The PDK used here is IHP SG13G2 with a modified .lib file: the timing, capacitance and power values were changed, while the .lef, .gds and wire RC files are unchanged. All results below are for the modified .lib, and differ from what the original PDK gives.

File: src/rtl/axis_rr_arbiter.sv
// Packet-granular round-robin arbiter: shares one AXI-Stream sink among NUM_PORTS requesters.
// A grant is held from arbitration until the granted port's tlast beat is accepted.
module axis_rr_arbiter #(
   parameter int NUM_PORTS  = 4,
   parameter int DATA_WIDTH = 8,
   parameter int KEEP_WIDTH = 1,
   parameter int CNT_WIDTH  = 16
) (
   input  logic                             aclk,
   input  logic                             areset,
   input  logic [NUM_PORTS-1:0]             s_axis_tvalid,
   output logic [NUM_PORTS-1:0]             s_axis_tready,
   input  logic [NUM_PORTS*DATA_WIDTH-1:0]  s_axis_tdata,
   input  logic [NUM_PORTS*KEEP_WIDTH-1:0]  s_axis_tkeep,
   input  logic [NUM_PORTS-1:0]             s_axis_tlast,
   output logic                             m_axis_tvalid,
   input  logic                             m_axis_tready,
   output logic [DATA_WIDTH-1:0]            m_axis_tdata,
   output logic [KEEP_WIDTH-1:0]            m_axis_tkeep,
   output logic                             m_axis_tlast,
   output logic                             grant_valid,
   output logic [$clog2(NUM_PORTS)-1:0]     grant_idx,
   output logic [CNT_WIDTH-1:0]             pkt_count
);

   localparam int IDX_W = $clog2(NUM_PORTS);

   // Handshake: a beat moves on a rising edge where valid and ready are both high;
   // ready from the sink is passed only to the granted port, valid/data never wait on ready.

   typedef enum logic {
      IDLE = 1'b0,
      BUSY = 1'b1
   } state_t;

   state_t                 state, state_next;
   logic [IDX_W-1:0]       rr_ptr, rr_ptr_next;
   logic [IDX_W-1:0]       grant_idx_next;
   logic [CNT_WIDTH-1:0]   pkt_count_next;

   logic                   pick_found;
   logic [IDX_W-1:0]       pick_idx;
   logic [IDX_W:0]         cand_sum;
   logic [IDX_W-1:0]       cand;

   logic                   sel_valid;
   logic [DATA_WIDTH-1:0]  sel_data;
   logic [KEEP_WIDTH-1:0]  sel_keep;
   logic                   sel_last;

   // grant_valid is the externally visible FSM state
   assign grant_valid = (state == BUSY);

   assign sel_valid = s_axis_tvalid[grant_idx];
   assign sel_data  = s_axis_tdata[grant_idx*DATA_WIDTH +: DATA_WIDTH];
   assign sel_keep  = s_axis_tkeep[grant_idx*KEEP_WIDTH +: KEEP_WIDTH];
   assign sel_last  = s_axis_tlast[grant_idx];

   // Search rr_ptr, rr_ptr+1, ... modulo NUM_PORTS; the extra sum bit keeps the wrap exact
   // for non power-of-two port counts.
   always_comb begin
      pick_found = 1'b0;
      pick_idx   = '0;
      cand_sum   = '0;
      cand       = '0;
      for (int i = 0; i < NUM_PORTS; i++) begin
         cand_sum = {1'b0, rr_ptr} + (IDX_W+1)'(i);
         if (cand_sum >= (IDX_W+1)'(NUM_PORTS))
            cand_sum = cand_sum - (IDX_W+1)'(NUM_PORTS);
         cand = cand_sum[IDX_W-1:0];
         if (!pick_found && s_axis_tvalid[cand]) begin
            pick_found = 1'b1;
            pick_idx   = cand;
         end
      end
   end

   always_comb begin
      state_next     = state;
      rr_ptr_next    = rr_ptr;
      grant_idx_next = grant_idx;
      pkt_count_next = pkt_count;
      s_axis_tready  = '0;
      m_axis_tvalid  = 1'b0;
      m_axis_tdata   = '0;
      m_axis_tkeep   = '0;
      m_axis_tlast   = 1'b0;
      case (state)
         IDLE: begin
            if (pick_found) begin
               grant_idx_next = pick_idx;
               state_next     = BUSY;
            end
         end
         BUSY: begin
            if (!areset) begin
               m_axis_tvalid            = sel_valid;
               m_axis_tdata             = sel_data;
               m_axis_tkeep             = sel_keep;
               m_axis_tlast             = sel_last;
               s_axis_tready[grant_idx] = m_axis_tready;
            end
            if (sel_valid && m_axis_tready && sel_last) begin
               state_next     = IDLE;
               rr_ptr_next    = (grant_idx == IDX_W'(NUM_PORTS-1)) ? '0 : grant_idx + 1'b1;
               pkt_count_next = pkt_count + 1'b1;
            end
         end
         default: state_next = IDLE;
      endcase
   end

   always_ff @(posedge aclk) begin
      if (areset) begin
         state     <= IDLE;
         rr_ptr    <= '0;
         grant_idx <= '0;
         pkt_count <= '0;
      end else begin
         state     <= state_next;
         rr_ptr    <= rr_ptr_next;
         grant_idx <= grant_idx_next;
         pkt_count <= pkt_count_next;
      end
   end

endmodule

File: config.mk
export PLATFORM = ihp-sg13g2
export DESIGN_NAME = axis_rr_arbiter
export DESIGN_NICKNAME = d
export VERILOG_FILES = /design/src/rtl/axis_rr_arbiter.sv
export SDC_FILE = /design/constraint.sdc
export NUM_CORES = 1
export LEC_CHECK = 0
export BUFFER_PORTS_ARGS = -buffer_cell sg13g2_buf_2
export CORE_ASPECT_RATIO = 0.8
export CORE_MARGIN = 20
export CORE_UTILIZATION = 48
export DETAILED_ROUTE_END_ITERATION = 8
export GPL_TIMING_DRIVEN = 0
export LIB_FILES = /design/modified/sg13g2_stdcell_typ_1p20V_25C.lib
export MAX_ROUTING_LAYER = Metal4
export PLACE_DENSITY = 0.85
export RECOVER_POWER = 100
export SLEW_MARGIN = 20
export SYNTH_ARGS = -nofsm -noshare
export SYNTH_HDL_FRONTEND = slang
export SYNTH_SLANG_ARGS = --single-unit
File: constraint.sdc
create_clock -name aclk -period 2.3 [get_ports aclk]
set_input_delay 0.46 -clock aclk [delete_from_list [all_inputs] [get_ports aclk]]
set_output_delay 0.46 -clock aclk [all_outputs]
set_load 0.1 [all_outputs]
File: ihp-sg13g2_excerpts/config.mk
# Some lines of ihp-sg13g2/config.mk
# The design's config.mk overrides what is set with ?=.
export DONT_USE_CELLS += \
sg13g2_lgcp_1 \
sg13g2_sighold \
sg13g2_slgcp_1 \
sg13g2_dfrbp_2
export MIN_ROUTING_LAYER    ?= Metal2
export MAX_ROUTING_LAYER    ?= Metal5
File: ihp-sg13g2_excerpts/tech.lef
# Some lines of ihp-sg13g2/lef/sg13g2_tech.lef
LAYER Metal1
  TYPE ROUTING ;
  DIRECTION HORIZONTAL ;
  PITCH 0.42 ;
  WIDTH 0.16 ;
END Metal1
LAYER Metal2
  TYPE ROUTING ;
  DIRECTION VERTICAL ;
  PITCH 0.48 ;
  WIDTH 0.20 ;
END Metal2
LAYER Metal3
  TYPE ROUTING ;
  DIRECTION HORIZONTAL ;
  PITCH 0.42 ;
  WIDTH 0.20 ;
END Metal3
LAYER Metal4
  TYPE ROUTING ;
  DIRECTION VERTICAL ;
  PITCH 0.48 ;
  WIDTH 0.20 ;
END Metal4
LAYER Metal5
  TYPE ROUTING ;
  DIRECTION HORIZONTAL ;
  PITCH 0.42 ;
  WIDTH 0.20 ;
END Metal5
# Some lines of ihp-sg13g2/lef/sg13g2_stdcell.lef
SITE CoreSite
  CLASS CORE ;
  SIZE 0.48 BY 3.78 ;
END CoreSite
File: ihp-sg13g2_excerpts/setRC.tcl
# Some lines of ihp-sg13g2/setRC.tcl
# kohm/um and pF/um, for estimates until the routed wires are extracted.
set_layer_rc -layer Metal2 -resistance 2.53519E-03 -capacitance 1.69121E-04
set_layer_rc -layer Metal3 -resistance 1.54329E-03 -capacitance 1.82832E-04
set_layer_rc -layer Metal4 -resistance 6.31424E-04 -capacitance 1.66454E-04
set_layer_rc -layer Metal5 -resistance 6.84051E-04 -capacitance 8.57431E-05
set_wire_rc -signal -resistance 2.07259E-03 -capacitance 1.73072E-04
set_wire_rc -clock -resistance 2.48603E-03 -capacitance 1.44812E-04
File: ihp-sg13g2_excerpts/modified/cells.lib
/* modified .lib (not the original values) */
/* Excerpt of the modified library that the flow read. It holds, for a selection of cell families,
   the type with the most total area after synthesis (run 1). It also covers part of the worst setup
   path after layout (run 1). Some of that path's arcs have their delay table, with only the index
   points near the path's slews and loads. Where several tables fit an arc's edges, the slowest sets
   its delay; tables that set no delay on this path are left out. Further tables are examples, with
   their first few index points only. Everything else is left out. */
/* /design/modified/sg13g2_stdcell_typ_1p20V_25C.lib (modified) */
library (sg13g2_stdcell_typ_1p20V_25C) {
  delay_model : table_lookup;
  capacitive_load_unit (1,pf);
  leakage_power_unit : "1pW";
  time_unit : "1ns";
  voltage_unit : "1V";
  input_threshold_pct_fall : 50;
  input_threshold_pct_rise : 50;
  nom_voltage : 1.2;
  output_threshold_pct_fall : 50;
  output_threshold_pct_rise : 50;
  slew_lower_threshold_pct_fall : 20;
  slew_lower_threshold_pct_rise : 20;
  slew_upper_threshold_pct_fall : 80;
  slew_upper_threshold_pct_rise : 80;
  power_lut_template (POWER_7x7ds1) {
    variable_1 : input_transition_time;
    variable_2 : total_output_net_capacitance;
  }
  lu_table_template (TIMING_DELAY_7x7ds1) {
    variable_1 : input_net_transition;
    variable_2 : total_output_net_capacitance;
  }
  power_lut_template (passive_POWER_7x1ds1) {
    variable_1 : input_transition_time;
  }
  cell (sg13g2_a21oi_1) {
    area : 9.072;
    cell_leakage_power : 309.088;
    pin (Y) {
      direction : "output";
      function : "!((A1*A2)+B1)";
      max_capacitance : 0.3;
      timing () {
        related_pin : "A1";
        timing_sense : negative_unate;
        timing_type : combinational;
        cell_rise (TIMING_DELAY_7x7ds1) {
          index_1 ("0.0186, 0.0966, 0.174");
          index_2 ("0.001, 0.0234");
          values ( \
            "0.0867839, 0.330601", \
            "0.134398, 0.39065", \
            "0.160463, 0.441136" \
          );
        }
      }
    }
    pin (A1) {
      direction : "input";
      capacitance : 0.00250155;
      rise_capacitance : 0.00247831;
      fall_capacitance : 0.00252479;
    }
    pin (A2) {
      direction : "input";
      capacitance : 0.00253108;
      rise_capacitance : 0.00256953;
      fall_capacitance : 0.00249262;
    }
    pin (B1) {
      direction : "input";
      capacitance : 0.00238898;
      rise_capacitance : 0.0024475;
      fall_capacitance : 0.00233047;
    }
  }
  cell (sg13g2_and2_1) {
    area : 9.072;
    cell_leakage_power : 361.914;
    pin (X) {
      direction : "output";
      function : "(A*B)";
      max_capacitance : 0.3;
    }
    pin (A) {
      direction : "input";
      capacitance : 0.00249171;
      rise_capacitance : 0.00249348;
      fall_capacitance : 0.00248993;
    }
    pin (B) {
      direction : "input";
      capacitance : 0.0024854;
      rise_capacitance : 0.00253771;
      fall_capacitance : 0.00243309;
    }
  }
  cell (sg13g2_and2_2) {
    area : 10.8864;
    pin (X) {
      direction : "output";
      function : "(A*B)";
      max_capacitance : 0.6;
      timing () {
        related_pin : "B";
        timing_sense : positive_unate;
        timing_type : combinational;
        cell_fall (TIMING_DELAY_7x7ds1) {
          index_1 ("0.0186, 0.0966");
          index_2 ("0.001, 0.0468");
          values ( \
            "0.101316, 0.189273", \
            "0.155239, 0.244376" \
          );
        }
      }
    }
    pin (A) {
      direction : "input";
      capacitance : 0.00248787;
      rise_capacitance : 0.00249179;
      fall_capacitance : 0.00248394;
    }
    pin (B) {
      direction : "input";
      capacitance : 0.00250216;
      rise_capacitance : 0.00255918;
      fall_capacitance : 0.00244513;
    }
  }
  cell (sg13g2_buf_2) {
    area : 9.072;
    pin (X) {
      direction : "output";
      function : "A";
      max_capacitance : 0.6;
      timing () {
        related_pin : "A";
        timing_sense : positive_unate;
        timing_type : combinational;
        cell_rise (TIMING_DELAY_7x7ds1) {
          index_1 ("0.0186, 0.0966");
          index_2 ("0.001, 0.0468, 0.078");
          values ( \
            "0.0784956, 0.176683, 0.237954", \
            "0.130912, 0.230612, 0.291816" \
          );
        }
      }
    }
    pin (A) {
      direction : "input";
      capacitance : 0.0031693;
      rise_capacitance : 0.00322223;
      fall_capacitance : 0.00311638;
    }
  }
  cell (sg13g2_buf_4) {
    area : 14.5152;
    pin (X) {
      direction : "output";
      function : "A";
      max_capacitance : 1.2;
      timing () {
        related_pin : "A";
        timing_sense : positive_unate;
        timing_type : combinational;
        cell_fall (TIMING_DELAY_7x7ds1) {
          index_1 ("0.0186, 0.0966");
          index_2 ("0.0936, 0.156, 0.2592");
          values ( \
            "0.177304, 0.226883, 0.307959", \
            "0.231077, 0.280875, 0.361838" \
          );
        }
      }
    }
    pin (A) {
      direction : "input";
      capacitance : 0.0044796;
      rise_capacitance : 0.00466963;
      fall_capacitance : 0.00428958;
    }
  }
  cell (sg13g2_buf_8) {
    area : 23.5872;
    cell_leakage_power : 1454.65;
    pin (X) {
      direction : "output";
      function : "A";
      max_capacitance : 2.4;
      timing () {
        related_pin : "A";
        timing_sense : positive_unate;
        timing_type : combinational;
        cell_rise (TIMING_DELAY_7x7ds1) {
          index_1 ("0.0186, 0.0966");
          index_2 ("0.001, 0.1872");
          values ( \
            "0.0782186, 0.180195", \
            "0.13115, 0.234773" \
          );
        }
      }
    }
    pin (A) {
      direction : "input";
      capacitance : 0.0103646;
      rise_capacitance : 0.0105377;
      fall_capacitance : 0.0101915;
    }
  }
  cell (sg13g2_dfrbpq_1) {
    area : 48.9888;
    cell_leakage_power : 847.457;
    pin (Q) {
      direction : "output";
      function : "IQ";
      max_capacitance : 0.3;
    }
    pin (CLK) {
      direction : "input";
      capacitance : 0.00282507;
      rise_capacitance : 0.00302874;
      fall_capacitance : 0.00258746;
      internal_power () {
        rise_power (passive_POWER_7x1ds1) {
          index_1 ("0.0186, 0.0966, 0.174");
          values ( \
            "0.0193319, 0.0186559, 0.0187021" \
          );
        }
      }
    }
    pin (D) {
      direction : "input";
      capacitance : 0.00144801;
      rise_capacitance : 0.00143772;
      fall_capacitance : 0.00145831;
    }
    pin (RESET_B) {
      direction : "input";
      capacitance : 0.00518839;
      rise_capacitance : 0.00519852;
      fall_capacitance : 0.00517995;
    }
    ff (IQ,IQN) {
      clear : "RESET_B'";
      clocked_on : "CLK";
      next_state : "D";
    }
  }
  cell (sg13g2_dfrbpq_2) {
    area : 50.8032;
    pin (Q) {
      direction : "output";
      function : "IQ";
      max_capacitance : 0.6;
      timing () {
        related_pin : "CLK";
        timing_sense : non_unate;
        timing_type : rising_edge;
        cell_rise (TIMING_DELAY_7x7ds1) {
          index_1 ("0.0186, 0.0966");
          index_2 ("0.001, 0.0468, 0.078");
          values ( \
            "0.214373, 0.306234, 0.361989", \
            "0.262436, 0.354285, 0.409998" \
          );
        }
      }
    }
    pin (CLK) {
      direction : "input";
      capacitance : 0.00283464;
      rise_capacitance : 0.00303865;
      fall_capacitance : 0.00259662;
    }
    pin (D) {
      direction : "input";
      capacitance : 0.00145175;
      rise_capacitance : 0.0014416;
      fall_capacitance : 0.0014619;
    }
    pin (RESET_B) {
      direction : "input";
      capacitance : 0.00523333;
      rise_capacitance : 0.0052439;
      fall_capacitance : 0.00522453;
    }
    ff (IQ,IQN) {
      clear : "RESET_B'";
      clocked_on : "CLK";
      next_state : "D";
    }
  }
  cell (sg13g2_inv_1) {
    area : 5.4432;
    cell_leakage_power : 139.237;
    pin (Y) {
      direction : "output";
      function : "!(A)";
      max_capacitance : 0.3;
      timing () {
        related_pin : "A";
        timing_sense : negative_unate;
        timing_type : combinational;
        cell_rise (TIMING_DELAY_7x7ds1) {
          index_1 ("0.0186, 0.0966, 0.174");
          index_2 ("0.001, 0.0234, 0.039");
          values ( \
            "0.0234438, 0.0967825, 0.146076", \
            "0.0454101, 0.145212, 0.19647", \
            "0.0563836, 0.183574, 0.24081" \
          );
        }
      }
    }
    pin (A) {
      direction : "input";
      capacitance : 0.00298215;
      rise_capacitance : 0.00303597;
      fall_capacitance : 0.00292834;
    }
  }
  cell (sg13g2_mux4_1) {
    area : 38.1024;
    cell_leakage_power : 757.909;
    pin (X) {
      direction : "output";
      function : "(A0*(!S0*!S1))+(A1*(S0*!S1))+(A2*(!S0*S1))+(A3*(S0*S1))";
      max_capacitance : 0.3;
      timing () {
        related_pin : "S0";
        timing_sense : negative_unate;
        timing_type : combinational;
        when : "(A2 * !A3 * S1)";
        cell_fall (TIMING_DELAY_7x7ds1) {
          index_1 ("0.0186, 0.0966");
          index_2 ("0.001, 0.0234");
          values ( \
            "0.303943, 0.430215", \
            "0.365708, 0.49176" \
          );
        }
      }
      internal_power () {
        related_pin : "S1";
        rise_power (POWER_7x7ds1) {
          index_1 ("0.0186, 0.0966, 0.174");
          index_2 ("0.001, 0.0234");
          values ( \
            "0.0147986, 0.015394", \
            "0.0153824, 0.0161036", \
            "0.0159236, 0.0164691" \
          );
        }
      }
    }
    pin (A0) {
      direction : "input";
      capacitance : 0.00228157;
      rise_capacitance : 0.00231722;
      fall_capacitance : 0.00224591;
    }
    pin (A1) {
      direction : "input";
      capacitance : 0.00226299;
      rise_capacitance : 0.00229645;
      fall_capacitance : 0.00222953;
    }
    pin (A2) {
      direction : "input";
      capacitance : 0.00228046;
      rise_capacitance : 0.0023147;
      fall_capacitance : 0.00224623;
    }
    pin (A3) {
      direction : "input";
      capacitance : 0.0023311;
      rise_capacitance : 0.00236438;
      fall_capacitance : 0.00229782;
    }
    pin (S0) {
      direction : "input";
      capacitance : 0.006764;
      rise_capacitance : 0.00806114;
      fall_capacitance : 0.00546686;
    }
    pin (S1) {
      direction : "input";
      capacitance : 0.0041148;
      rise_capacitance : 0.00416011;
      fall_capacitance : 0.0040695;
    }
  }
  cell (sg13g2_nand3_1) {
    area : 9.072;
    cell_leakage_power : 237.143;
    pin (Y) {
      direction : "output";
      function : "!(A*B*C)";
      max_capacitance : 0.3;
      timing () {
        related_pin : "A";
        timing_sense : negative_unate;
        timing_type : combinational;
        cell_rise (TIMING_DELAY_7x7ds1) {
          index_1 ("0.0186, 0.0966, 0.174");
          index_2 ("0.001, 0.0234");
          values ( \
            "0.0432954, 0.151064", \
            "0.0833072, 0.223702", \
            "0.103162, 0.281424" \
          );
        }
      }
    }
    pin (A) {
      direction : "input";
      capacitance : 0.00331174;
      rise_capacitance : 0.0033531;
      fall_capacitance : 0.00327037;
    }
    pin (B) {
      direction : "input";
      capacitance : 0.00346091;
      rise_capacitance : 0.00358215;
      fall_capacitance : 0.00333968;
    }
    pin (C) {
      direction : "input";
      capacitance : 0.00342605;
      rise_capacitance : 0.00356529;
      fall_capacitance : 0.0032868;
    }
  }
  cell (sg13g2_nor2_1) {
    area : 7.2576;
    cell_leakage_power : 178.286;
    pin (Y) {
      direction : "output";
      function : "!(A+B)";
      max_capacitance : 0.3;
      timing () {
        related_pin : "A";
        timing_sense : negative_unate;
        timing_type : combinational;
        cell_rise (TIMING_DELAY_7x7ds1) {
          index_1 ("0.0186, 0.0966, 0.174");
          index_2 ("0.001, 0.0234, 0.039");
          values ( \
            "0.0436258, 0.179834, 0.273204", \
            "0.068235, 0.212202, 0.305886", \
            "0.0816067, 0.240444, 0.335323" \
          );
        }
      }
      internal_power () {
        related_pin : "B";
        rise_power (POWER_7x7ds1) {
          index_1 ("0.0186, 0.0966, 0.174");
          index_2 ("0.001, 0.0234");
          values ( \
            "0.00251203, 0.00298187", \
            "0.00241821, 0.00269703", \
            "0.0025915, 0.00267215" \
          );
        }
      }
    }
    pin (A) {
      direction : "input";
      capacitance : 0.00276702;
      rise_capacitance : 0.00274108;
      fall_capacitance : 0.00279295;
    }
    pin (B) {
      direction : "input";
      capacitance : 0.00265634;
      rise_capacitance : 0.00272342;
      fall_capacitance : 0.00258926;
    }
  }
  cell (sg13g2_o21ai_1) {
    area : 9.072;
    cell_leakage_power : 183.628;
    pin (Y) {
      direction : "output";
      function : "!((A1+A2)*B1)";
      max_capacitance : 0.3;
      timing () {
        related_pin : "A1";
        timing_sense : negative_unate;
        timing_type : combinational;
        cell_rise (TIMING_DELAY_7x7ds1) {
          index_1 ("0.0186, 0.0966");
          index_2 ("0.001, 0.0234");
          values ( \
            "0.0728572, 0.243753", \
            "0.10393, 0.279075" \
          );
        }
      }
    }
    pin (A1) {
      direction : "input";
      capacitance : 0.00276467;
      rise_capacitance : 0.00284063;
      fall_capacitance : 0.00268871;
    }
    pin (A2) {
      direction : "input";
      capacitance : 0.00273929;
      rise_capacitance : 0.00289258;
      fall_capacitance : 0.002586;
    }
    pin (B1) {
      direction : "input";
      capacitance : 0.0026319;
      rise_capacitance : 0.00270569;
      fall_capacitance : 0.0025581;
    }
  }
  cell (sg13g2_or2_1) {
    area : 9.072;
    cell_leakage_power : 174.64;
    pin (X) {
      direction : "output";
      function : "(A+B)";
      max_capacitance : 0.3;
      timing () {
        related_pin : "A";
        timing_sense : positive_unate;
        timing_type : combinational;
        cell_rise (TIMING_DELAY_7x7ds1) {
          index_1 ("0.0186, 0.0966");
          index_2 ("0.001, 0.0234, 0.039");
          values ( \
            "0.065949, 0.143139, 0.193956", \
            "0.109431, 0.187233, 0.238111" \
          );
        }
      }
    }
    pin (A) {
      direction : "input";
      capacitance : 0.00301187;
      rise_capacitance : 0.00300035;
      fall_capacitance : 0.00302339;
    }
    pin (B) {
      direction : "input";
      capacitance : 0.00280249;
      rise_capacitance : 0.00286573;
      fall_capacitance : 0.00273923;
    }
  }
  cell (sg13g2_tiehi) {
    area : 7.2576;
    cell_leakage_power : 121.939;
    pin (L_HI) {
      direction : "output";
      function : "1";
    }
  }
  cell (sg13g2_xnor2_1) {
    area : 14.5152;
    cell_leakage_power : 531.714;
    pin (Y) {
      direction : "output";
      function : "!(A^B)";
      max_capacitance : 0.3;
      timing () {
        related_pin : "A";
        timing_sense : non_unate;
        timing_type : combinational;
        cell_rise (TIMING_DELAY_7x7ds1) {
          index_1 ("0.0186, 0.0966");
          index_2 ("0.001, 0.0234");
          values ( \
            "0.0652753, 0.223698", \
            "0.0983254, 0.2623" \
          );
        }
      }
    }
    pin (A) {
      direction : "input";
      capacitance : 0.00584666;
      rise_capacitance : 0.00588118;
      fall_capacitance : 0.00581214;
    }
    pin (B) {
      direction : "input";
      capacitance : 0.00529184;
      rise_capacitance : 0.00531399;
      fall_capacitance : 0.00526969;
    }
  }
}
# results with the modified .lib
### Use of the excerpt's cells after synthesis (run 1)

Cells by type
* dfrbpq_1: number 21, area 1028.8 um^2
* mux4_1: number 11, area 419.1 um^2
* nor2_1: number 25, area 181.4 um^2
* xnor2_1: number 10, area 145.2 um^2
* and2_1: number 13, area 117.9 um^2
* nand3_1: number 8, area 72.6 um^2
* buf_8: number 2, area 47.2 um^2
* o21ai_1: number 5, area 45.4 um^2
* a21oi_1: number 3, area 27.2 um^2
* inv_1: number 5, area 27.2 um^2
* buf_2: number 1, area 9.1 um^2
* or2_1: number 1, area 9.1 um^2
* tiehi: number 1, area 7.3 um^2
* other types (13): number 46, area 531.6 um^2
* total: number 152, area 2669.0 um^2

### Cell delays on the worst setup path of the routed design (run 1)

With extracted wires. A load is pins plus wire; the timer also models wire resistance, so a delay can differ from the table's value at that load.

* kind: flip-flop to output port
* launch clock arrival: 0.2851 ns

Arc by arc
* dfrbpq_2: timing arc CLK -> Q, edges rise -> rise, wire delay to the input 0.0000 ns, slew at the input 0.0618 ns, output load 0.0273 pF, arc delay 0.2937 ns, arrival at the output 0.5788 ns
* buf_16: timing arc A -> X, edges rise -> rise, wire delay to the input 0.0002 ns, slew at the input 0.0854 ns, output load 0.0674 pF, arc delay 0.1418 ns, arrival at the output 0.7208 ns
* buf_2: timing arc A -> X, edges rise -> rise, wire delay to the input 0.0011 ns, slew at the input 0.0454 ns, output load 0.0225 pF, arc delay 0.1428 ns, arrival at the output 0.8647 ns
* buf_8: timing arc A -> X, edges rise -> rise, wire delay to the input 0.0002 ns, slew at the input 0.0785 ns, output load 0.0627 pF, arc delay 0.1529 ns, arrival at the output 1.0178 ns
* mux4_1: timing arc S0 -> X, edges rise -> fall, wire delay to the input 0.0001 ns, slew at the input 0.0627 ns, output load 0.0044 pF, arc delay 0.3577 ns, arrival at the output 1.3756 ns
* and2_2: timing arc B -> X, edges fall -> fall, wire delay to the input 0.0000 ns, slew at the input 0.0650 ns, output load 0.0068 pF, arc delay 0.1445 ns, arrival at the output 1.5202 ns
* buf_4: timing arc A -> X, edges fall -> fall, wire delay to the input 0.0001 ns, slew at the input 0.0371 ns, output load 0.1075 pF, arc delay 0.1992 ns, arrival at the output 1.7194 ns

* data arrival time: 1.7223 ns
* required time: 1.8400 ns
* slack: 0.1177 ns

# results with the modified .lib
==> flow_metrics.py, run 1 <==
metrics = {
    "layout": {
        "post-route-util_pct": 74.75,
        "area.growth.synth_to_final_pct": 40.65,
        "layout.nets": 313,
        "fin_cells": 267,
        "drive_above_1_share_pct": 32.58,
        "diodes": 0,
        "nFillCells": 236,
        "design_area_sq_um": 3754,
    },
    "pwr": {
        "combPwrFrac_pct": 18.8,
        "p_per_area_nw_per_um2": 367.0,
        "power_mw": 1.378,
        "clkPwrFrac_pct": 17.8,
        "ir_worst_vdd_uv": 2870,
        "p_leak_nw": 215.1,
        "p_switching_mw": 0.2014,
        "p_seq_share_pct": 63.4,
        "switching_share_pct": 14.61,
        "internal_power_mw": 1.176,
    },
    "detailed_routing": {
        "drtPass1Iterations": 4,
        "drc_errors": 0,
        "post_drt_wl_per_cell_um": 26.46,
        "drtIter0Drc": 81,
        "drtAntennaViolNets": 0,
        "viasPerCell": 5.468,
        "vias": 1460,
        "wl_um": 7065,
    },
    "clocking": {
        "clk_latency_ps": 290,
        "cts_made_buffers": 5,
        "cts_hold_buf": 0,
        "cts.path.max_buffers": 2,
        "clock-sinks": 21,
        "htree_num_levels": 2,
        "cts-root-buf": "buf_4",
        "cts_setup_buffers": 0,
        "clkTransAtPathRegs_ps": 60,
        "cts_tree": "built",
    },
    "global_routing": {
        "grt.metal4_usage_pct": 0,
        "grt_pass1_wl_um": 10730,
        "grt_max_degree": 9,
        "grt_pass1_vias": 1527,
        "grtUsageTotal_pct": 10.53,
        "metal2_usage_pct": 17.56,
        "grt_overflow": 0,
        "grt_use_metal3_pct": 13.02,
        "antenna_found_initial": 0,
        "grt_busiest_layer": "Metal2",
    },
    "synth": {
        "ys_seq_area_share_pct": 38.55,
        "synth_top_area_share_pct": 38.55,
        "syn_inst": 152,
        "syn_avg_cell_area_sq_um": 17.56,
        "yosys-top-cells-area": "dfrbpq_1 39%, mux4_1 16%, nor2_1 6.8%, xnor2_1 5.4%, and2_1 4.4%",
        "synth.most_common_cell": "nor2_1",
        "ys_ff_latch": 21,
        "synthFlopType": "dfrbpq_1",
        "synth.largest_area_cell": "dfrbpq_1",
        "yosysUniqueCellTypes": 26,
        "synth_area_sq_um": 2669,
        "synth_common_cells": "25 x nor2_1, 21 x dfrbpq_1, 13 x and2_1, 11 x mux4_1, 10 x xnor2_1",
        "yosys_warnings": 1,
    },
    "floorplan": {
        "num_rows": 16,
        "dieArea_sq_um": 13160,
        "chipWidth_um": 123.4,
        "num_io_pins": 81,
        "coreArea_sq_um": 5022,
        "start_util_pct": 53.14,
        "die_h_um": 106.7,
        "taps": 0,
    },
    "setup_path": {
        "path_buf_inv": 4,
        "crit_fanout": 8,
        "cp.arrival_ps": 1720,
        "worst_path_dominant_cell_family": "buffers and inverters",
        "cp-start-kind": "register",
        "crit_slowest_cell": "mux4_1",
        "endpoint_kind": "primary output",
        "cp_cell_sequence": "buf_16 -> buf_2 -> buf_8 -> mux4_1 -> and2_2 -> buf_4",
        "critPathMaxStageDelay_ps": 360,
        "required_ps": 1840,
        "worstSetupPathType": "register to primary output",
    },
    "sta": {
        "clock_skew_ps": 3.969,
        "slew_viol_final": 0,
        "drv_fanout": 0,
        "rsz0062_at_grt": "false",
        "setup_tns_ps": 0,
        "finalCriticalPeriod_ps": 2182,
        "setup_viol": 0,
        "timing.final.ws_setup_ps": 117.7,
        "relSlewSlack_pct": 75.18,
        "min_period_over_period_pct": 94.88,
        "hold_ws_ps": 385.0,
        "worstMarginPinSlew_ps": 622.3,
        "max_freq_mhz": 458.2,
        "final-hold-violation-count": 0,
    },
    "placed_design": {
        "postPlaceCellArea_sq_um": 3616,
        "place_ws_ps": -51.19,
        "dp_cells": 259,
        "gp_congestion": 0.8078,
        "dpl.hpwl_um": 5921,
        "place.port_buffers": 80,
    },
    "job": {
        "cap_violations": 0,
    },
    "worst_hold_path": {
        "hp-class": "primary input to register",
    },
    "status": {
        "status": "finished, final reports clean",
    },
}
==> worst paths after layout <==
check	start	end	slack [ps]	cells after the start
hold reg to reg	pkt_count[15]	pkt_count[15]	440	2
setup reg to reg	grant_idx[1]	pkt_count[6]	220	8
setup / recovery	grant_idx[0]	m_axis_tdata[3]	120	6
hold / removal	areset	grant_idx[0]	380	2
==> placed cells by master, fill, tap and decap left out, types with 4 or more instances in the layout <==
cell	synthesis	final
nor4_1	7	7
xnor2_1	10	10
buf_1	5	25
and2_2	0	5
nand2_1	5	5
xor2_1	7	7
nand3_1	8	8
nor2_1	25	21
buf_2	1	57
dfrbpq_1	21	20
nor2_2	0	4
o21ai_1	5	5
mux4_1	11	11
buf_4	0	15
inv_1	5	8
nor3_1	4	4
tiehi	1	21
nand4_1	6	6
and2_1	13	8
==> registers in the layout, summed over array words and instances, names as in the netlist <==
name	cells
grant_idx	2
grant_valid	1
pkt_count	16
rr_ptr	2
==> layout make-up <==
class                      count  area [sq um]  share of cell area [%]
buffer                         9         139.7                   3.722
clock buffer                   5         72.58                   1.933
clock inverter                 3         16.33                  0.4350
inverter                       5         27.22                  0.7250
multi-input combinational    116          1495                   39.83
sequential                    21          1031                   27.45
tie                           21         152.4                   4.060
timing repair buffer          87         820.1                   21.85
==> per-layer routing <==
| layer | up-vias | wire length, um |
|---|---|---|
| Metal1 | 771 | - |
| Metal2 | 666 | 3329 |
| Metal3 | 23 | 3665 |
| Metal4 | 0 | 70 |
| Metal5 | - | 0 |
==> logic make-up (layout without fill, tap and decap cells) <==
kind of cell / count (synthesis) / in the layout / share of synthesized area, %
AND/OR/NAND/NOR: 77 / 77 / 25.49
flip-flops: 21 / 21 / 38.55
XOR/XNOR: 17 / 17 / 9.245
buffers and inverters: 14 / 109 / 6.186
multiplexers: 13 / 13 / 17.06
AO/OA/AOI/OAI: 9 / 9 / 3.195
other: 1 / 21 / 0.2719
==> what timing repair did <==
item | CTS | global route
setup endpoints to repair | 10 | 11
pin swaps | 0 | 1
resized for setup | 15 | 4
==> power by group through the flow <==
stage	Clock, mW	Sequential (mW)	Combinational, mW
after global routing	0.266	0.872	0.270
final	0.245	0.873	0.259
after detailed placement	0	0.889	0.245
after global placement	0	0.891	0.237
after floorplan	0	0.904	0.150
after CTS	0.251	0.873	0.258
No activity file was read; power rests on OpenSTA's default activity.
==> run 2: changes to the inputs <==
--- a/config.mk
+++ b/config.mk
@@ -7,7 +7,7 @@
 export LEC_CHECK = 0
 export BUFFER_PORTS_ARGS = -buffer_cell sg13g2_buf_2
 export CORE_ASPECT_RATIO = 0.8
-export CORE_MARGIN = 20
+export CORE_MARGIN = 17
 export CORE_UTILIZATION = 48
 export DETAILED_ROUTE_END_ITERATION = 8
 export GPL_TIMING_DRIVEN = 0
# results with the modified .lib
==> run 2 against run 1 <==
Compared with the run above: sequential share of layout area stayed put; non-clock buffer count stayed put; maximum frequency is 1.1% lower; sequential power hardly changed; worst hold slack better by 20 ps; die area is 10% lower; first-iteration DRC count is 17% lower; largest cell class unchanged.
==> flow_metrics.py, run 2 (synthesis gave the netlist of run 1 again) <==
metrics = {
    "setup_path": {
        "required_ps": 1840,
        "cp-start-kind": "register",
        "crit_fanout": 8,
        "rr_startpoint": "grant_idx[0]",
        "cp_cell_sequence": "buf_16 -> buf_2 -> buf_8 -> mux4_1 -> and2_2 -> buf_4",
        "worstSetupPathType": "register to primary output",
        "endpoint_kind": "primary output",
        "cp.arrival_ps": 1750,
        "crit_slowest_cell": "mux4_1",
        "r2r_cells": 8,
        "r2r-end": "pkt_count[6]",
        "critPathMaxStageDelay_ps": 370,
        "rrSetupSlack_ps": 200,
    },
    "worst_hold_path": {
        "hp-class": "primary input to register",
        "min_to": "grant_idx[0]",
        "worstHoldStart": "areset",
        "holdPathStages": 2,
    },
    "detailed_routing": {
        "vias": 1394,
        "drc_errors": 0,
        "wl_um": 6423,
        "wl_metal3_um": 2981,
        "drtAntennaViolNets": 0,
        "metal2Wirelength_um": 3335,
        "viasPerCell": 5.221,
        "drtPass1Iterations": 4,
        "drtIter0Drc": 67,
        "post_drt_wl_per_cell_um": 24.06,
        "route.metal4.wl_um": 106,
    },
    "placed_design": {
        "postPlaceCellArea_sq_um": 3616,
        "place_ws_ps": -27.22,
        "dpl.hpwl_um": 5421,
        "place.port_buffers": 80,
        "gp_congestion": 0.6622,
        "dp_cells": 259,
    },
    "global_routing": {
        "grt_max_degree": 9,
        "grt_overflow": 0,
        "grt_pass1_wl_um": 9964,
        "grtUsageTotal_pct": 10.94,
        "grt_pass1_vias": 1501,
        "antenna_found_initial": 0,
    },
    "layout": {
        "multiInputGateArea_sq_um": 1495,
        "largest_reg_flops": 16,
        "register_area_sq_um": 1031,
        "area.growth.synth_to_final_pct": 40.65,
        "drive_above_1_share_pct": 32.58,
        "fin_cells": 267,
        "final_common_cell": "buf_2",
        "largest_register": "pkt_count",
        "nFillCells": 273,
        "layout.nets": 313,
        "final_cell_mix": "57 x buf_2, 25 x buf_1, 21 x nor2_1, 21 x tiehi, 20 x dfrbpq_1",
        "diodes": 0,
        "biggestRegsByFlops": "pkt_count (16), grant_idx (2), rr_ptr (2)",
        "design_area_sq_um": 3754,
        "post-route-util_pct": 70.35,
    },
    "sta": {
        "relSlewSlack_pct": 76.01,
        "drv_fanout": 0,
        "clock_skew_ps": 4.342,
        "min_period_over_period_pct": 95.95,
        "finalCriticalPeriod_ps": 2207,
        "max_freq_mhz": 453.1,
        "timing.final.ws_setup_ps": 93.13,
        "setup_tns_ps": 0,
        "rsz0062_at_grt": "false",
        "final-hold-violation-count": 0,
        "setup_viol": 0,
        "worstMarginPinSlew_ps": 601.5,
        "slew_viol_final": 0,
    },
    "floorplan": {
        "taps": 0,
        "coreArea_sq_um": 5336,
        "start_util_pct": 50.02,
        "chipWidth_um": 117.4,
        "num_rows": 17,
        "dieArea_sq_um": 11820,
        "die_h_um": 100.7,
        "num_io_pins": 81,
    },
    "clocking": {
        "cts-root-buf": "buf_4",
        "clk_latency_ps": 290,
        "htree_num_levels": 2,
        "clock-sinks": 21,
        "cts_setup_buffers": 0,
        "cts_made_buffers": 5,
        "cts_tree": "built",
        "cts.path.max_buffers": 2,
        "clkTransAtPathRegs_ps": 60,
    },
    "pwr": {
        "switching_share_pct": 14.51,
        "p_switching_mw": 0.1997,
        "internal_power_mw": 1.176,
        "ir_worst_vdd_uv": 3948,
        "clkPwrFrac_pct": 17.8,
        "p_seq_share_pct": 63.4,
        "p_leak_nw": 251.6,
        "p_per_area_nw_per_um2": 366.6,
        "combPwrFrac_pct": 18.7,
    },
    "status": {
        "status": "finished, final reports clean",
    },
    "job": {
        "cap_violations": 0,
    },
}
-- run 2: cell counts in the layout (fill, tap and decap cells not counted) --
No cell type changed its count.
-- run 2: how the worst max path moves through the flow --
stage	from	slack, ps	endpoint	cells past startpoint
finish	grant_idx[0]	90	m_axis_tdata[3]	6
global route	grant_valid	8	m_axis_tdata[3]	6
CTS	grant_idx[0]	3	m_axis_tdata[3]	6
detailed placement	s_axis_tvalid[2]	-30	pkt_count[6]	8
global placement	grant_idx[0]	130	m_axis_tdata[3]	5
floorplan	grant_idx[1]	70	pkt_count[6]	7
-- run 2: power groups by stage --
stage | Combinational [mW] | Sequential [mW] | Clock [mW]
6_report | 0.258 | 0.873 | 0.246
2_1_floorplan | 0.150 | 0.904 | 0
5_1_grt | 0.269 | 0.872 | 0.264
3_5_place_dp | 0.244 | 0.889 | 0
4_1_cts | 0.255 | 0.873 | 0.251
3_3_place_gp | 0.235 | 0.891 | 0
-- run 2: metal layers --
| layer | share of wire, % | track usage, % |
|---|---|---|
| Metal2 | 52 | 19.64 |
| Metal5 | 0 | - |
| Metal3 | 46 | 12.49 |
| Metal4 | 1.7 | 0 |
-- run 2: critical path, delay by kind of cell (launching register included) --
family                 cells  cell delay [ps]
DFF                        1              290
buffers and inverters      4              650
muxes                      1              370
and+or+nand+nor            1              150
-- run 2: cell type report --
type	count	area share (%)
Buffer	9	3.722
Clock buffer	5	1.933
Clock inverter	3	0.4350
Inverter	5	0.7250
Multi-Input combinational cell	116	39.83
Sequential cell	21	27.45
Tie cell	21	4.060
Timing Repair Buffer	87	21.85
-- run 2: what timing repair did --
item	4_1_cts	5_1_grt
pin swaps	0	1
gates resized for setup	14	6
endpoints found under the setup margin	10	12
hold buffers	0	0
-- run 2: metrics by stage --
| stage | hold WS (ps) | power [mW] |
|---|---|---|
| 2_1_floorplan | 389.1 | 1.055 |
| 3_3_place_gp | 403.2 | 1.126 |
| 3_5_place_dp | 417.3 | 1.134 |
| 4_1_cts | 399.2 | 1.380 |
| 5_1_grt | 404.1 | 1.405 |
| 6_report | 404.9 | 1.376 |
==> run 3: changes to the inputs <==
--- a/config.mk
+++ b/config.mk
@@ -5,6 +5,7 @@
 export SDC_FILE = /design/constraint.sdc
 export NUM_CORES = 1
 export LEC_CHECK = 0
+export ABC_AREA = 1
 export BUFFER_PORTS_ARGS = -buffer_cell sg13g2_buf_2
 export CORE_ASPECT_RATIO = 0.8
 export CORE_MARGIN = 17
# results with the modified .lib
==> run 3 against run 2 <==
Compared with the run above: clock power decreased by 2%; cell count increased by 28%; register-to-register slack improved by 70 ps; cell area increased by 5.0%; critical endpoint is now m_axis_tlast; clock skew increased by 1.2 ps; sequential share of layout area decreased by 1.2 points; critical path type unchanged; routed wire length increased by 8.7%; area after synthesis increased by 1.1%; die area increased by 0.74%.
==> flow_metrics.py, run 3 <==
metrics = {
    "sta": {
        "worstMarginPinSlew_ps": 606.7,
        "drv_fanout": 0,
        "setup_viol": 0,
        "relSlewSlack_pct": 75.80,
        "max_freq_mhz": 453.5,
        "slew_viol_final": 0,
        "final-hold-violation-count": 0,
        "finalCriticalPeriod_ps": 2205,
        "clock_skew_ps": 5.502,
        "timing.final.ws_setup_ps": 94.85,
        "setup_tns_ps": 0,
        "min_period_over_period_pct": 95.88,
    },
    "detailed_routing": {
        "wl_um": 6985,
        "route.metal4.wl_um": 103,
        "drc_errors": 0,
        "post_drt_wl_per_cell_um": 20.48,
        "drtAntennaViolNets": 0,
        "viasPerCell": 5.141,
        "vias": 1753,
        "metal2Wirelength_um": 3769,
        "drtIter0Drc": 98,
        "drtPass1Iterations": 4,
        "wl_metal3_um": 3112,
    },
    "pwr": {
        "p_seq_share_pct": 60.4,
        "combPwrFrac_pct": 23.3,
        "internal_power_mw": 1.204,
        "p_switching_mw": 0.2673,
        "p_leak_nw": 236.1,
        "switching_share_pct": 18.16,
        "clkPwrFrac_pct": 16.3,
        "p_per_area_nw_per_um2": 373.2,
        "power_mw": 1.472,
        "ir_worst_vdd_uv": 2981,
    },
    "synth": {
        "yosysUniqueCellTypes": 22,
        "synthFlopType": "dfrbpq_1",
        "syn_avg_cell_area_sq_um": 12.15,
        "yosys_warnings": 1,
        "synth_area_sq_um": 2698,
        "ys_ff_latch": 21,
        "ys_seq_area_share_pct": 38.14,
        "yosys-top-cells-area": "dfrbpq_1 38%, nor2_1 14%, nor3_1 9.8%, inv_1 7.3%, a22oi_1 7.2%",
        "syn_inst": 222,
        "synth.most_common_cell": "nor2_1",
        "synth_top_area_share_pct": 38.14,
        "synth_common_cells": "53 x nor2_1, 36 x inv_1, 29 x nor3_1, 21 x dfrbpq_1, 18 x a22oi_1",
        "synth.largest_area_cell": "dfrbpq_1",
    },
    "layout": {
        "post-route-util_pct": 73.46,
        "drive_above_1_share_pct": 29.91,
        "largest_reg_flops": 16,
        "nFillCells": 271,
        "final_common_cell": "buf_2",
        "fin_cells": 341,
        "largest_register": "pkt_count",
        "diodes": 0,
        "final_cell_mix": "54 x buf_2, 52 x nor2_1, 39 x inv_1",
        "area.growth.synth_to_final_pct": 46.13,
        "layout.nets": 387,
        "biggestRegsByFlops": "pkt_count (16), grant_idx (2), rr_ptr (2)",
    },
    "floorplan": {
        "taps": 0,
        "die_h_um": 101.1,
        "dieArea_sq_um": 11910,
        "start_util_pct": 50.27,
        "coreArea_sq_um": 5367,
        "num_io_pins": 81,
        "num_rows": 17,
        "chipWidth_um": 117.8,
    },
    "status": {
        "status": "finished, final reports clean",
    },
    "global_routing": {
        "grt_max_degree": 9,
        "grt_overflow": 0,
        "grt_pass1_vias": 1817,
        "grt_pass1_wl_um": 11120,
        "grtUsageTotal_pct": 11.06,
        "antenna_found_initial": 0,
    },
    "worst_hold_path": {
        "holdPathStages": 2,
        "min_to": "pkt_count[14]",
        "worstHoldStart": "areset",
        "hp-class": "primary input to register",
    },
    "setup_path": {
        "r2r_cells": 13,
        "rrSetupSlack_ps": 270,
        "required_ps": 1840,
        "crit_fanout": 8,
        "r2r-end": "pkt_count[3]",
        "endpoint_kind": "primary output",
        "rr_startpoint": "grant_idx[0]",
        "worstSetupPathType": "register to primary output",
        "cp-start-kind": "register",
        "cp.arrival_ps": 1750,
    },
    "clocking": {
        "clkTransAtPathRegs_ps": 60,
        "cts_tree": "built",
        "cts.path.max_buffers": 2,
        "clock-sinks": 21,
        "htree_num_levels": 2,
        "cts_hold_buf": 0,
        "cts_made_buffers": 5,
        "clk_latency_ps": 280,
        "cts-root-buf": "buf_4",
    },
    "placed_design": {
        "place_ws_ps": 140.0,
        "dpl.hpwl_um": 5755,
        "gp_congestion": 0.6395,
        "dp_cells": 331,
        "place.port_buffers": 80,
    },
    "job": {
        "cap_violations": 0,
    },
}
run 3: cell types whose count changed after synthesis, sizes merged, moves of 7 or more:
cell / previous run / this run
a22oi: 0 / 18
inv: 5 / 40
a21oi: 3 / 12
mux4: 11 / 0
and2: 13 / 2
nor2: 25 / 56
nand3: 8 / 0
xor2: 7 / 0
nor3: 4 / 32
xnor2: 10 / 1
run 3: power groups by stage:
stage | combinational, mW | clock, mW | sequential (mW)
final | 0.343 | 0.240 | 0.889
after global routing | 0.365 | 0.264 | 0.887
after CTS | 0.321 | 0.247 | 0.887
after detailed placement | 0.291 | 0 | 0.903
after global placement | 0.279 | 0 | 0.903
after floorplan | 0.168 | 0 | 0.924
run 3: logic make-up (layout without fill, tap and decap cells):
kind of cell              after synthesis  in the layout  synth area share (%)
and+or+nand+nor                       115            115                 36.86
buffers and inverters                  46            145                 10.22
AOI/OAI and AO/OA                      38             38                 13.97
DFF                                    21             21                 38.14
other                                   1             21                0.2691
xor gates and xnor gates                1              1                0.5381
run 3: cell type report:
type                            count  area (sq um)  area share (%)
Clock buffer                        5         72.58           1.841
Timing Repair Buffer               92         948.9           24.07
Clock inverter                      3         16.33          0.4142
Inverter                           40         225.0           5.706
Tie cell                           21         152.4           3.866
Multi-Input combinational cell    154          1448           36.72
Buffer                              5         45.36           1.150
Sequential cell                    21          1034           26.23
run 3: per-stage QoR:
| step | cell area (sq um) | hold slack [ps] |
|---|---|---|
| 2_1_floorplan | 2903 | 396.6 |
| 3_3_place_gp | 3629 | 373.4 |
| 3_5_place_dp | 3694 | 375.9 |
| 4_1_cts | 3894 | 353.5 |
| 5_1_grt | 3943 | 339.4 |
| 6_report | 3943 | 364.1 |
run 3: worst max-delay path by stage:
stage                 start               to  slack, ps
2_1_floorplan  grant_idx[0]  m_axis_tdata[0]         60
3_3_place_gp   grant_idx[0]  m_axis_tdata[0]        270
3_5_place_dp         areset  m_axis_tdata[4]        140
4_1_cts        grant_idx[0]  m_axis_tdata[3]         -1
5_1_grt        grant_idx[1]  m_axis_tdata[2]        -40
6_report        grant_valid     m_axis_tlast         90
run 3: critical path, stage by stage (launching register included):
cell      delay (ps)
dfrbpq_2         270
inv_1             60
nor2_1            70
inv_1             80
buf_1            160
buf_1            280
a21oi_2          220
buf_4            320
run 3: routing by layer:
layer	vias to the layer above	part of all wire, %	track usage, %
Metal4	0	1.5	0
Metal2	768	54	19.38
Metal5	-	0	-
Metal3	25	45	13.15
Metal1	960	-	-
run 3: timing repair:
action	in CTS	in global routing
pin swaps	0	6
setup buffers	0	3
hold endpoints to repair	0	0
resized for setup	17	13
setup endpoints to repair	8	10
